## config.mk

```make
export PLATFORM = asap7
export DESIGN_NAME = id_ex_issue
export DESIGN_NICKNAME = d
export VERILOG_FILES = /design/src/rtl/id_ex_issue.sv
export SDC_FILE = /design/constraint.sdc
export NUM_CORES = 1
export LEC_CHECK = 0
export BUFFER_PORTS_ARGS = -buffer_cell BUFx4_ASAP7_75t_R
export CAP_MARGIN = 20
export CORE_MARGIN = 2
export CORE_UTILIZATION = 55
export CORNER = TC
export DETAILED_ROUTE_END_ITERATION = 10
export PLACE_DENSITY = 0.85
export SETUP_SLACK_MARGIN = 40.0
export SLEW_MARGIN = 20
export SYNTH_ARGS = -nofsm -noshare
export SYNTH_HDL_FRONTEND = slang
export SYNTH_SLANG_ARGS = --single-unit
export TNS_END_PERCENT = 20
```

## constraint.sdc

```tcl
# times in ps, capacitances in fF
create_clock -name clk -period 685 [get_ports clk]
set_input_delay 68.5 -clock clk [delete_from_list [all_inputs] [get_ports clk]]
set_output_delay 68.5 -clock clk [all_outputs]
set_load 1 [all_outputs]
```

## src/rtl/id_ex_issue.sv

```systemverilog
// ID->EX issue register: decodes a MIPS instruction into ALU select/control,
// forwards rs/rt from MEM/WB, builds operand B and registers it all for EX.
module id_ex_issue #(
  parameter int DATA_W = 32,
  parameter bit FWD_EN = 1'b1
) (
  input  logic              clk,
  input  logic              reset_n,
  input  logic              ID_valid,
  input  logic [31:0]       ID_instr,
  input  logic [DATA_W-1:0] ID_rd1,
  input  logic [DATA_W-1:0] ID_rd2,
  input  logic              EX_stall,
  input  logic              EX_flush,
  input  logic              MEM_wr_en,
  input  logic [4:0]        MEM_wr_reg,
  input  logic [DATA_W-1:0] MEM_wr_data,
  input  logic              WB_wr_en,
  input  logic [4:0]        WB_wr_reg,
  input  logic [DATA_W-1:0] WB_wr_data,
  output logic              EX_valid,
  output logic [DATA_W-1:0] EX_rd1,
  output logic [DATA_W-1:0] EX_alu_in2,
  output logic [2:0]        EX_alu_select,
  output logic [DATA_W-1:0] EX_rt_data,
  output logic [4:0]        EX_dest_reg,
  output logic              EX_reg_write,
  output logic [1:0]        EX_mem_op,
  output logic [1:0]        EX_branch,
  output logic              EX_illegal
);

  localparam logic [2:0] SEL_AND = 3'b000, SEL_OR  = 3'b001, SEL_ADD = 3'b010,
                         SEL_SUB = 3'b110, SEL_SLT = 3'b111;

  typedef struct packed {
    logic              valid;
    logic [DATA_W-1:0] rd1;
    logic [DATA_W-1:0] in2;
    logic [DATA_W-1:0] rt;
    logic [2:0]        sel;
    logic [4:0]        dest;
    logic              rw;
    logic [1:0]        mem;
    logic [1:0]        br;
    logic              ill;
  } ex_t;

  ex_t ex_d, ex_q;

  logic [5:0]  op, funct;
  logic [4:0]  rs, rt, rd;
  logic [15:0] imm;
  assign op    = ID_instr[31:26];
  assign rs    = ID_instr[25:21];
  assign rt    = ID_instr[20:16];
  assign rd    = ID_instr[15:11];
  assign funct = ID_instr[5:0];
  assign imm   = ID_instr[15:0];

  // MEM is younger than WB, so it wins when both target the same register.
  function automatic logic [DATA_W-1:0] fwd(
    input logic [4:0] src, input logic [DATA_W-1:0] rf,
    input logic m_en, input logic [4:0] m_reg, input logic [DATA_W-1:0] m_data,
    input logic w_en, input logic [4:0] w_reg, input logic [DATA_W-1:0] w_data);
    if (!FWD_EN || src == 5'd0) return rf;
    if (m_en && m_reg == src)   return m_data;
    if (w_en && w_reg == src)   return w_data;
    return rf;
  endfunction

  logic [DATA_W-1:0] rs_val, rt_val, imm_s, imm_z;
  assign rs_val = fwd(rs, ID_rd1, MEM_wr_en, MEM_wr_reg, MEM_wr_data,
                      WB_wr_en, WB_wr_reg, WB_wr_data);
  assign rt_val = fwd(rt, ID_rd2, MEM_wr_en, MEM_wr_reg, MEM_wr_data,
                      WB_wr_en, WB_wr_reg, WB_wr_data);
  assign imm_s  = {{(DATA_W-16){imm[15]}}, imm};
  assign imm_z  = {{(DATA_W-16){1'b0}}, imm};

  always_comb begin
    ex_d       = '0;
    ex_d.valid = 1'b1;
    ex_d.rd1   = rs_val;
    ex_d.rt    = rt_val;
    ex_d.in2   = rt_val;
    ex_d.sel   = SEL_AND;
    unique case (op)
      6'h00: begin
        ex_d.dest = rd;
        ex_d.rw   = 1'b1;
        case (funct)
          6'h20, 6'h21: ex_d.sel = SEL_ADD;
          6'h22, 6'h23: ex_d.sel = SEL_SUB;
          6'h24:        ex_d.sel = SEL_AND;
          6'h25:        ex_d.sel = SEL_OR;
          6'h2A:        ex_d.sel = SEL_SLT;
          default: begin
            ex_d.ill  = 1'b1;
            ex_d.rw   = 1'b0;
            ex_d.dest = 5'd0;
          end
        endcase
      end
      6'h08, 6'h09: begin ex_d.sel = SEL_ADD; ex_d.in2 = imm_s; ex_d.dest = rt; ex_d.rw = 1'b1; end
      6'h0A:        begin ex_d.sel = SEL_SLT; ex_d.in2 = imm_s; ex_d.dest = rt; ex_d.rw = 1'b1; end
      6'h0C:        begin ex_d.sel = SEL_AND; ex_d.in2 = imm_z; ex_d.dest = rt; ex_d.rw = 1'b1; end
      6'h0D:        begin ex_d.sel = SEL_OR;  ex_d.in2 = imm_z; ex_d.dest = rt; ex_d.rw = 1'b1; end
      6'h23: begin
        ex_d.sel = SEL_ADD; ex_d.in2 = imm_s; ex_d.dest = rt; ex_d.rw = 1'b1; ex_d.mem = 2'b01;
      end
      6'h2B: begin ex_d.sel = SEL_ADD; ex_d.in2 = imm_s; ex_d.mem = 2'b10; end
      6'h04: begin ex_d.sel = SEL_SUB; ex_d.br = 2'b01; end
      6'h05: begin ex_d.sel = SEL_SUB; ex_d.br = 2'b10; end
      default: ex_d.ill = 1'b1;
    endcase
    // Writes to $0 are architecturally discarded.
    if (ex_d.dest == 5'd0) ex_d.rw = 1'b0;
  end

  always_ff @(posedge clk) begin
    if (!reset_n)       ex_q <= '0;
    else if (EX_flush)  ex_q <= '0;
    else if (EX_stall)  ex_q <= ex_q;
    else if (!ID_valid) ex_q <= '0;
    else                ex_q <= ex_d;
  end

  assign EX_valid      = ex_q.valid;
  assign EX_rd1        = ex_q.rd1;
  assign EX_alu_in2    = ex_q.in2;
  assign EX_alu_select = ex_q.sel;
  assign EX_rt_data    = ex_q.rt;
  assign EX_dest_reg   = ex_q.dest;
  assign EX_reg_write  = ex_q.rw;
  assign EX_mem_op     = ex_q.mem;
  assign EX_branch     = ex_q.br;
  assign EX_illegal    = ex_q.ill;

endmodule

```

==> report_table.html, run 1 <==
<table>
<tr><th>Metric</th><th>Value</th></tr>
<tr><th colspan="2">Synthesis</th></tr>
<tr><td>Cell taking the most area after synthesis</td><td>DFFHQNx1</td></tr>
<tr><td>Main combinational cell family by area after synthesis</td><td>compound AO/OA/AOI/OAI gates</td></tr>
<tr><td>Top cells by area, synth</td><td>DFFHQNx1, AO32x1, OA221x2</td></tr>
<tr><td>Share of the synthesized area in the top cell type</td><td>30.4%</td></tr>
<tr><td>Syn_nets</td><td>1025</td></tr>
<tr><td>Gate Count Post-Synth</td><td>848</td></tr>
<tr><td>Share of synthesized cell area in full adder, half adder and majority cells</td><td>0%</td></tr>
<tr><td>Area fraction in and, or, nand and nor cells after synthesis</td><td>20.0%</td></tr>
<tr><td>Average instance area after synthesis</td><td>0.125 um2</td></tr>
<tr><td>Number of synthesized register bits</td><td>111</td></tr>
<tr><td>Area of the mapped netlist</td><td>106 um2</td></tr>
<tr><td>Count of distinct cell types in the synthesized netlist</td><td>35</td></tr>
<tr><td>Synth warnings</td><td>1</td></tr>
<tr><td>Part of the Yosys area used for sequential elements</td><td>30.4%</td></tr>
<tr><td>Post-synthesis compound-gate area fraction</td><td>37.1%</td></tr>
<tr><td>Xor and xnor fraction of the mapped netlist area</td><td>2.26%</td></tr>
<tr><th colspan="2">Worst hold path</th></tr>
<tr><td>Class of the worst hold path</td><td>primary input to flop</td></tr>
<tr><th colspan="2">Clocking</th></tr>
<tr><td>H-tree depth</td><td>3</td></tr>
<tr><td>CTS tree</td><td>built</td></tr>
<tr><td>Clk buf depth</td><td>2</td></tr>
<tr><td>Post-CTS setup-driven buffer insertion count</td><td>0</td></tr>
<tr><td>Clock insertion delay at the later pin of the skew report</td><td>69 ps</td></tr>
<tr><td>CTS resizes</td><td>0</td></tr>
<tr><td>Number of buffers inserted for hold repair after clock tree synthesis</td><td>0</td></tr>
<tr><td>Clock root buffer master</td><td>BUFx4</td></tr>
<tr><td>Number of sinks handled by clock tree synthesis</td><td>111</td></tr>
<tr><td>Clock Pin Slew Worst Setup and Hold Paths</td><td>34 ps</td></tr>
<tr><td>Total CTS buffers</td><td>9</td></tr>
<tr><th colspan="2">Place</th></tr>
<tr><td>Weighted congestion reported at the end of routability-driven placement</td><td>0.582</td></tr>
<tr><td>Pre-CTS setup slack</td><td>195 ps</td></tr>
<tr><td>Dpl cell area</td><td>134 um2</td></tr>
<tr><td>Total of buffers placed on input and output ports</td><td>287</td></tr>
<tr><td>DP HPWL</td><td>2.57 mm</td></tr>
<tr><td>Placed insts</td><td>1174</td></tr>
<tr><th colspan="2">Pwr</th></tr>
<tr><td>Max rail drop VDD</td><td>1540 uV</td></tr>
<tr><td>Static Leakage</td><td>0.144 uW</td></tr>
<tr><td>Cell Pwr Density</td><td>2980 mW/mm2</td></tr>
<tr><th colspan="2">Layout</th></tr>
<tr><td>Area Growth Syn to Fin</td><td>28.4%</td></tr>
<tr><td>Net count reported at finish</td><td>1262</td></tr>
<tr><td>Ratio of cells with drive above 1 in the final layout</td><td>57.9%</td></tr>
<tr><td>Post-layout instance count excluding filler cells</td><td>1190</td></tr>
<tr><td>Diodes inserted</td><td>0</td></tr>
<tr><td>Finished Cell Area</td><td>137 um2</td></tr>
<tr><th colspan="2">Floorplan</th></tr>
<tr><td>Ports placed on the boundary</td><td>288</td></tr>
<tr><td>Die extent in x</td><td>17.9 um</td></tr>
<tr><td>Die Y-Extent</td><td>17.9 um</td></tr>
<tr><td># rows</td><td>50</td></tr>
<tr><td>Core Box Area</td><td>187 um2</td></tr>
<tr><td>Initial cell density of the core</td><td>57.0%</td></tr>
<tr><td>Area enclosed by the die boundary</td><td>321 um2</td></tr>
<tr><th colspan="2">GRT</th></tr>
<tr><td>Overflow after GRT</td><td>0</td></tr>
<tr><td>Number of global-route vias before repair</td><td>8503</td></tr>
<tr><td>Largest net degree at the start of global routing</td><td>67</td></tr>
<tr><td>GRT Util Overall</td><td>11.8%</td></tr>
<tr><td>Wire length of the first global-routing pass</td><td>4.82 mm</td></tr>
<tr><th colspan="2">Routing</th></tr>
<tr><td>Drt initial violations</td><td>282</td></tr>
<tr><td>Total vias in the final route</td><td>9484</td></tr>
<tr><td>DRC errors left</td><td>0</td></tr>
<tr><td>Pre-Repair DR Iteration Count</td><td>4</td></tr>
<tr><td>Routed length per instance</td><td>2.74 um</td></tr>
<tr><td>Aggregate routed wire length</td><td>3.26 mm</td></tr>
<tr><td>Post-route ant nets</td><td>0</td></tr>
<tr><td>Via density</td><td>7.97</td></tr>
<tr><th colspan="2">Worst setup path</th></tr>
<tr><td>Highest-delay cell along the critical path</td><td>INVx1</td></tr>
<tr><td>Endpoint class of the critical path</td><td>flop</td></tr>
<tr><td>Buffer and inverter count on the worst path</td><td>3</td></tr>
<tr><td>Critical path's most frequent cell</td><td>AND2x2</td></tr>
<tr><td>Sort of element at the start of the critical path</td><td>primary input</td></tr>
<tr><td>Endpoint arrival time on the critical path</td><td>489 ps</td></tr>
<tr><td>Cell family contributing the most delay on the critical path</td><td>buffers and inverters</td></tr>
<tr><td>Biggest fanout along the worst timing path</td><td>66</td></tr>
<tr><td>Cell chain of the critical path</td><td>BUFx4, INVx1, AND2x2, BUFx3, AND2x2, AND2x2, OA21x2</td></tr>
<tr><td>Max incr delay on CP</td><td>92 ps</td></tr>
<tr><td>Worst setup path category</td><td>primary input to flop</td></tr>
<tr><td>Worst EP required</td><td>741 ps</td></tr>
<tr><th colspan="2">STA</th></tr>
<tr><td>Worst clock skew</td><td>0 ps</td></tr>
<tr><td>Post-route setup TNS</td><td>0 ps</td></tr>
<tr><td>Max-slew violation total from the final report</td><td>0</td></tr>
<tr><td>Slew at the pin closest to its max-slew limit</td><td>211 ps</td></tr>
<tr><td>Minimum hold slack</td><td>28.9 ps</td></tr>
<tr><td>Finish-stage setup viols</td><td>0</td></tr>
<tr><td>Max transition margin</td><td>34.1%</td></tr>
<tr><td>Setup slack after layout</td><td>253 ps</td></tr>
<tr><td>RSZ-0062 raised after global routing</td><td>no</td></tr>
<tr><td>Fin crit share</td><td>63.1%</td></tr>
<tr><td>Peak clock frequency supported by timing</td><td>2310 MHz</td></tr>
<tr><td>Time the worst path needs with I/O delays and setup</td><td>432 ps</td></tr>
<tr><td>Hold Violations, Final</td><td>0</td></tr>
<tr><th colspan="2">Job</th></tr>
<tr><td>Number of maximum-capacitance constraint violations</td><td>0</td></tr>
<tr><th colspan="2">Outcome</th></tr>
<tr><td>Outcome</td><td>finished, final reports clean</td></tr>
</table>
[where the power goes]
| part | leakage, uW | internal, uW | switching [uW] |
|---|---|---|---|
| clock | 0.00212 | 33.5 | 74.3 |
| sequential | 0.0245 | 196 | 1.28 |
| combinational | 0.117 | 57.0 | 44.1 |
[cells in the final DEF, fill, tap and decap left out, types with 10 or more instances in the layout]
cell type / count
BUFx4: 296
INVx1: 130
DFFHQNx1: 111
OR2x2: 77
AO32x1: 74
AND2x2: 71
OA21x2: 67
OA22x2: 33
OA221x2: 32
AND3x1: 26
AO21x1: 26
AO221x1: 17
AND5x1: 16
AO31x2: 16
OR3x1: 16
AO22x1: 10
[layout make-up]
class	instances	area, um2
Multi-Input combinational cell	539	63.1
Fill cell	963	50.1
Sequential cell	111	32.4
Timing Repair Buffer	293	29.9
Inverter	131	5.74
Tap cell	100	2.92
Clock inverter	6	1.46
Clock buffer	10	1.04
[metrics by stage]
stage / total power (uW) / util [%]
global route: 416 / 73.2
global placement: 306 / 71.7
CTS: 406 / 73.2
detailed placement: 307 / 71.8
floorplan: 263 / -
finish: 407 / 73.2
[worst paths after layout]
kind,startpoint,to,slack [ps],cells past startpoint
worst max-delay path,EX_stall,EX_rt_data[3]$_SDFFE_PP0N_,253,7
worst min-delay path,reset_n,EX_reg_write$_SDFFE_PP0N_,29,2
worst max register to register,EX_alu_in2[23]$_SDFFE_PP0N_,EX_alu_in2[23]$_SDFFE_PP0N_,532,4
worst min register to register,EX_alu_in2[3]$_SDFFE_PP0N_,EX_alu_in2[3]$_SDFFE_PP0N_,62,2
[synthesized netlist by cell type (all sizes together)]
cell type  count
OR2           77
OA221         32
AO222          1
AND3          26
OAI21          2
NOR2           8
AO221         17
NAND2          8
AOI22          1
AO32          74
AO31          16
NAND3          1
AOI21          3
AO22          10
OA21          67
OR5            1
AND5          16
AO21          27
OA22          33
BUF           67
DFFHQN       111
OR3           16
AND4           5
INV          131
OA222          1
OR4            5
OA211          6
XOR2           6
AND2          71
XNOR2          9
[worst reg2reg max path: stages (launching register included)]
cell and delay (ps):
DFFHQNx1 56, INVx1 15, OA21x2 24, AND3x1 24, AO32x1 24
[routing by layer]
layer  share of wire (%)  GRT usage [%]  wire (um)  vias to the layer above
M2                    35           25.2       1140                     4873
M1                     -              -          -                     3545
M4                    15           5.92        481                      208
M5                   9.5           6.74        310                        0
M6                     0              0          0                        0
M3                    41           20.6       1340                      858
M7                     0              0          0                        -
[logic make-up (layout without fill, tap and decap cells)]
group	count (synthesis)	in the layout
AOI/OAI and AO/OA	290	290
xor gates and xnor gates	15	15
buffers and inverters	198	440
DFF	111	111
and+or+nand+nor	234	234
(Power assumes the default switching activity.)
==> inputs of run 2 (changes only) <==
- CORE_UTILIZATION: 55 -> 47
- PLACE_DENSITY: 0.85 -> 0.78
- clock period: 685 -> 350 ps (I/O delays scaled with it)
==> report_table.html, run 2 (same netlist as run 1, synthesis figures left out) <==
<table>
<tr><th>Metric</th><th>Value</th></tr>
<tr><th colspan="2">Outcome</th></tr>
<tr><td>Outcome</td><td>finished, final reports clean</td></tr>
<tr><th colspan="2">STA</th></tr>
<tr><td>Worst clock skew</td><td>0 ps (unchanged)</td></tr>
<tr><td>Max-slew violation total from the final report</td><td>0 (unchanged)</td></tr>
<tr><td>Setup slack after layout</td><td>108 ps (-144 ps)</td></tr>
<tr><td>Max transition margin</td><td>61.2% (+27 points)</td></tr>
<tr><td>Peak clock frequency supported by timing</td><td>4140 MHz</td></tr>
<tr><td>Hold Violations, Final</td><td>0 (unchanged)</td></tr>
<tr><td>Post-route setup TNS</td><td>0 ps (unchanged)</td></tr>
<tr><td>Minimum hold slack</td><td>12.6 ps (-16.4 ps)</td></tr>
<tr><td>Fin crit share</td><td>69.1%</td></tr>
<tr><td>Slew at the pin closest to its max-slew limit</td><td>124 ps (-86.8 ps)</td></tr>
<tr><td>Time the worst path needs with I/O delays and setup</td><td>242 ps</td></tr>
<tr><td>Finish-stage setup viols</td><td>0 (unchanged)</td></tr>
<tr><td>RSZ-0062 raised after global routing</td><td>no</td></tr>
<tr><th colspan="2">Worst setup path</th></tr>
<tr><td>Length in cells of the worst reg-to-reg path</td><td>4 (unchanged)</td></tr>
<tr><td>Max incr delay on CP</td><td>47 ps (-45 ps)</td></tr>
<tr><td>Worst setup path startpoint</td><td>MEM_wr_reg[1]</td></tr>
<tr><td>Reg2reg end</td><td>EX_alu_in2[18]$_SDFFE_PP0N_</td></tr>
<tr><td>Endpoint arrival time on the critical path</td><td>308 ps (-180 ps)</td></tr>
<tr><td>R2R Setup Slk</td><td>196 ps (-336 ps)</td></tr>
<tr><td>Cell chain of the critical path</td><td>BUFx4, INVx1, AO222x2, OR4x1, BUFx3, OR2x2, AO21x1, AO32x1</td></tr>
<tr><td>Worst setup path category</td><td>primary input to flop</td></tr>
<tr><td>Sort of element at the start of the critical path</td><td>primary input</td></tr>
<tr><td>Highest-delay cell along the critical path</td><td>BUFx3</td></tr>
<tr><td>Endpoint class of the critical path</td><td>flop</td></tr>
<tr><td>Worst EP required</td><td>417 ps (-325 ps)</td></tr>
<tr><td>Last element of the critical path</td><td>EX_rt_data[30]$_SDFFE_PP0N_</td></tr>
<tr><td>R2R Path Start</td><td>EX_alu_in2[18]$_SDFFE_PP0N_</td></tr>
<tr><td>Biggest fanout along the worst timing path</td><td>27 (-59%)</td></tr>
<tr><th colspan="2">Place</th></tr>
<tr><td>Placed insts</td><td>1200 (+2.2%)</td></tr>
<tr><td>DP HPWL</td><td>2.78 mm (+8.2%)</td></tr>
<tr><td>Total of buffers placed on input and output ports</td><td>287 (unchanged)</td></tr>
<tr><td>Pre-CTS setup slack</td><td>40.7 ps (-154 ps)</td></tr>
<tr><td>Weighted congestion reported at the end of routability-driven placement</td><td>0.588 (+1.1%)</td></tr>
<tr><th colspan="2">Clocking</th></tr>
<tr><td>Clock root buffer master</td><td>BUFx4</td></tr>
<tr><td>Clock Pin Slew Worst Setup and Hold Paths</td><td>35 ps (+2 ps)</td></tr>
<tr><td>Total CTS buffers</td><td>9 (unchanged)</td></tr>
<tr><td>H-tree depth</td><td>3 (unchanged)</td></tr>
<tr><td>CTS resizes</td><td>0 (unchanged)</td></tr>
<tr><td>Clock insertion delay at the later pin of the skew report</td><td>68 ps (about the same)</td></tr>
<tr><td>CTS tree</td><td>built</td></tr>
<tr><td>Number of sinks handled by clock tree synthesis</td><td>111 (unchanged)</td></tr>
<tr><td>Clk buf depth</td><td>2 (unchanged)</td></tr>
<tr><th colspan="2">Routing</th></tr>
<tr><td>Highest metal used</td><td>M5</td></tr>
<tr><td>M3 layer wire length in the routed design</td><td>1.48 mm (+11%)</td></tr>
<tr><td>Pre-Repair DR Iteration Count</td><td>4 (unchanged)</td></tr>
<tr><td>WL M2</td><td>1.23 mm (+8.2%)</td></tr>
<tr><td>Drt initial violations</td><td>249 (-12%)</td></tr>
<tr><td>Routed length per instance</td><td>2.86 um (+4.5%)</td></tr>
<tr><td>Routed length on M4</td><td>456 um (-5.2%)</td></tr>
<tr><td>Aggregate routed wire length</td><td>3.49 mm (+6.8%)</td></tr>
<tr><td>Via density</td><td>7.89 (-0.96%)</td></tr>
<tr><td>Post-route ant nets</td><td>0 (unchanged)</td></tr>
<tr><td>DRC errors left</td><td>0 (unchanged)</td></tr>
<tr><td>Total vias in the final route</td><td>9606 (+1.3%)</td></tr>
<tr><th colspan="2">Layout</th></tr>
<tr><td>Diodes inserted</td><td>0 (unchanged)</td></tr>
<tr><td>Area Growth Syn to Fin</td><td>29.8%</td></tr>
<tr><td>Post-layout instance count excluding filler cells</td><td>1217 (+2.3%)</td></tr>
<tr><td>Most common library cell in the layout ignoring fill and taps</td><td>BUFx4</td></tr>
<tr><td>Ratio of cells with drive above 1 in the final layout</td><td>58.5% (+0.65 points)</td></tr>
<tr><td>Net count reported at finish</td><td>1280 (+1.4%)</td></tr>
<tr><td>Commonest cells after routing, fill and taps aside</td><td>BUFx4, INVx1, DFFHQNx1</td></tr>
<tr><th colspan="2">Floorplan</th></tr>
<tr><td># rows</td><td>55 (+10%)</td></tr>
<tr><td>Area enclosed by the die boundary</td><td>363 um2 (+13%)</td></tr>
<tr><td>Initial cell density of the core</td><td>47.9% (-9.1 points)</td></tr>
<tr><td>Ports placed on the boundary</td><td>288 (unchanged)</td></tr>
<tr><td>Core Box Area</td><td>222 um2 (+19%)</td></tr>
<tr><td>Die Y-Extent</td><td>19.0 um (+6.3%)</td></tr>
<tr><td>Die extent in x</td><td>19.0 um (+6.3%)</td></tr>
<tr><th colspan="2">GRT</th></tr>
<tr><td>GRT Util Overall</td><td>11.0% (-0.77 points)</td></tr>
<tr><td>Wire length of the first global-routing pass</td><td>5.01 mm (+4.1%)</td></tr>
<tr><td>Number of global-route vias before repair</td><td>8654 (+1.8%)</td></tr>
<tr><td>Overflow after GRT</td><td>0 (unchanged)</td></tr>
<tr><td>Largest net degree at the start of global routing</td><td>53 (-21%)</td></tr>
<tr><th colspan="2">Pwr</th></tr>
<tr><td>Max rail drop VDD</td><td>2330 uV (+51%)</td></tr>
<tr><td>Static Leakage</td><td>0.148 uW (+2.7%)</td></tr>
<tr><td>Cell Pwr Density</td><td>5970 mW/mm2 (+100%)</td></tr>
<tr><th colspan="2">Job</th></tr>
<tr><td>Number of maximum-capacitance constraint violations</td><td>0 (unchanged)</td></tr>
<tr><th colspan="2">Worst hold path</th></tr>
<tr><td>Class of the worst hold path</td><td>primary input to flop</td></tr>
<tr><td>Start point of the worst min-delay path</td><td>ID_rd2[10]</td></tr>
</table>
-- run 2: cell types whose count changed in the layout (fill, tap and decap cells not counted) --
| cell | previous run | this run |
|---|---|---|
| BUFx4f | 1 | 0 |
| INVx3 | 2 | 1 |
| CKINVDCx5p33 | 2 | 0 |
| CKINVDCx10 | 1 | 0 |
| BUFx6f | 2 | 5 |
| BUFx3 | 4 | 17 |
| BUFx2 | 0 | 2 |
| BUFx10 | 0 | 1 |
| CKINVDCx8 | 1 | 0 |
| BUFx24 | 0 | 1 |
| INVx6 | 0 | 3 |
-- run 2: worst min path at each step --
stage	cells past startpoint	end	slack (ps)
floorplan	1	EX_reg_write$_SDFFE_PP0N_	46
global placement	2	EX_alu_in2[13]$_SDFFE_PP0N_	63
detailed placement	2	EX_alu_in2[13]$_SDFFE_PP0N_	64
CTS	3	EX_rt_data[10]$_SDFFE_PP0N_	10
global route	3	EX_rt_data[10]$_SDFFE_PP0N_	7
finish	3	EX_rt_data[10]$_SDFFE_PP0N_	13
-- run 2: repair_timing --
| action | in CTS | in global routing |
|---|---|---|
| hold endpoints to repair | 1 | 0 |
| setup buffers | 0 | 0 |
| setup endpoints to repair | 0 | 0 |
| hold buffers | 2 | 0 |
-- run 2: routing by layer --
layer | vias up | GRT usage, %
M6 | 0 | 0
M7 | - | 0
M4 | 202 | 5.17
M3 | 784 | 19.8
M5 | 0 | 6.36
M1 | 3580 | -
M2 | 5040 | 23.2
-- run 2: where the power goes --
part | switching [uW] | leakage [uW] | internal (uW)
sequential | 2.57 | 0.0245 | 385
clock | 139 | 0.00263 | 94.7
combinational | 88.8 | 0.120 | 114
-- run 2: final cells by class --
| class | instances | area (um2) |
|---|---|---|
| Multi-Input combinational cell | 539 | 63.1 |
| Fill cell | 1242 | 84.1 |
| Clock buffer | 11 | 1.56 |
| Timing Repair Buffer | 311 | 31.7 |
| Sequential cell | 111 | 32.4 |
| Inverter | 131 | 5.74 |
| Tap cell | 110 | 3.21 |
| Clock inverter | 4 | 0.423 |
-- run 2: critical path, delay by kind of cell --
family | cells | cell delay, ps
compound gates | 3 | 97
buf+inv | 3 | 83
simple gates | 2 | 82
-- run 2: stage by stage --
stage / util (%) / area [um2] / power [uW]
2_1_floorplan: - / 106 / 515
3_3_place_gp: 61.2 / 136 / 605
3_5_place_dp: 61.2 / 136 / 606
4_1_cts: 62.1 / 138 / 823
5_1_grt: 62.1 / 138 / 842
6_report: 62.1 / 138 / 823
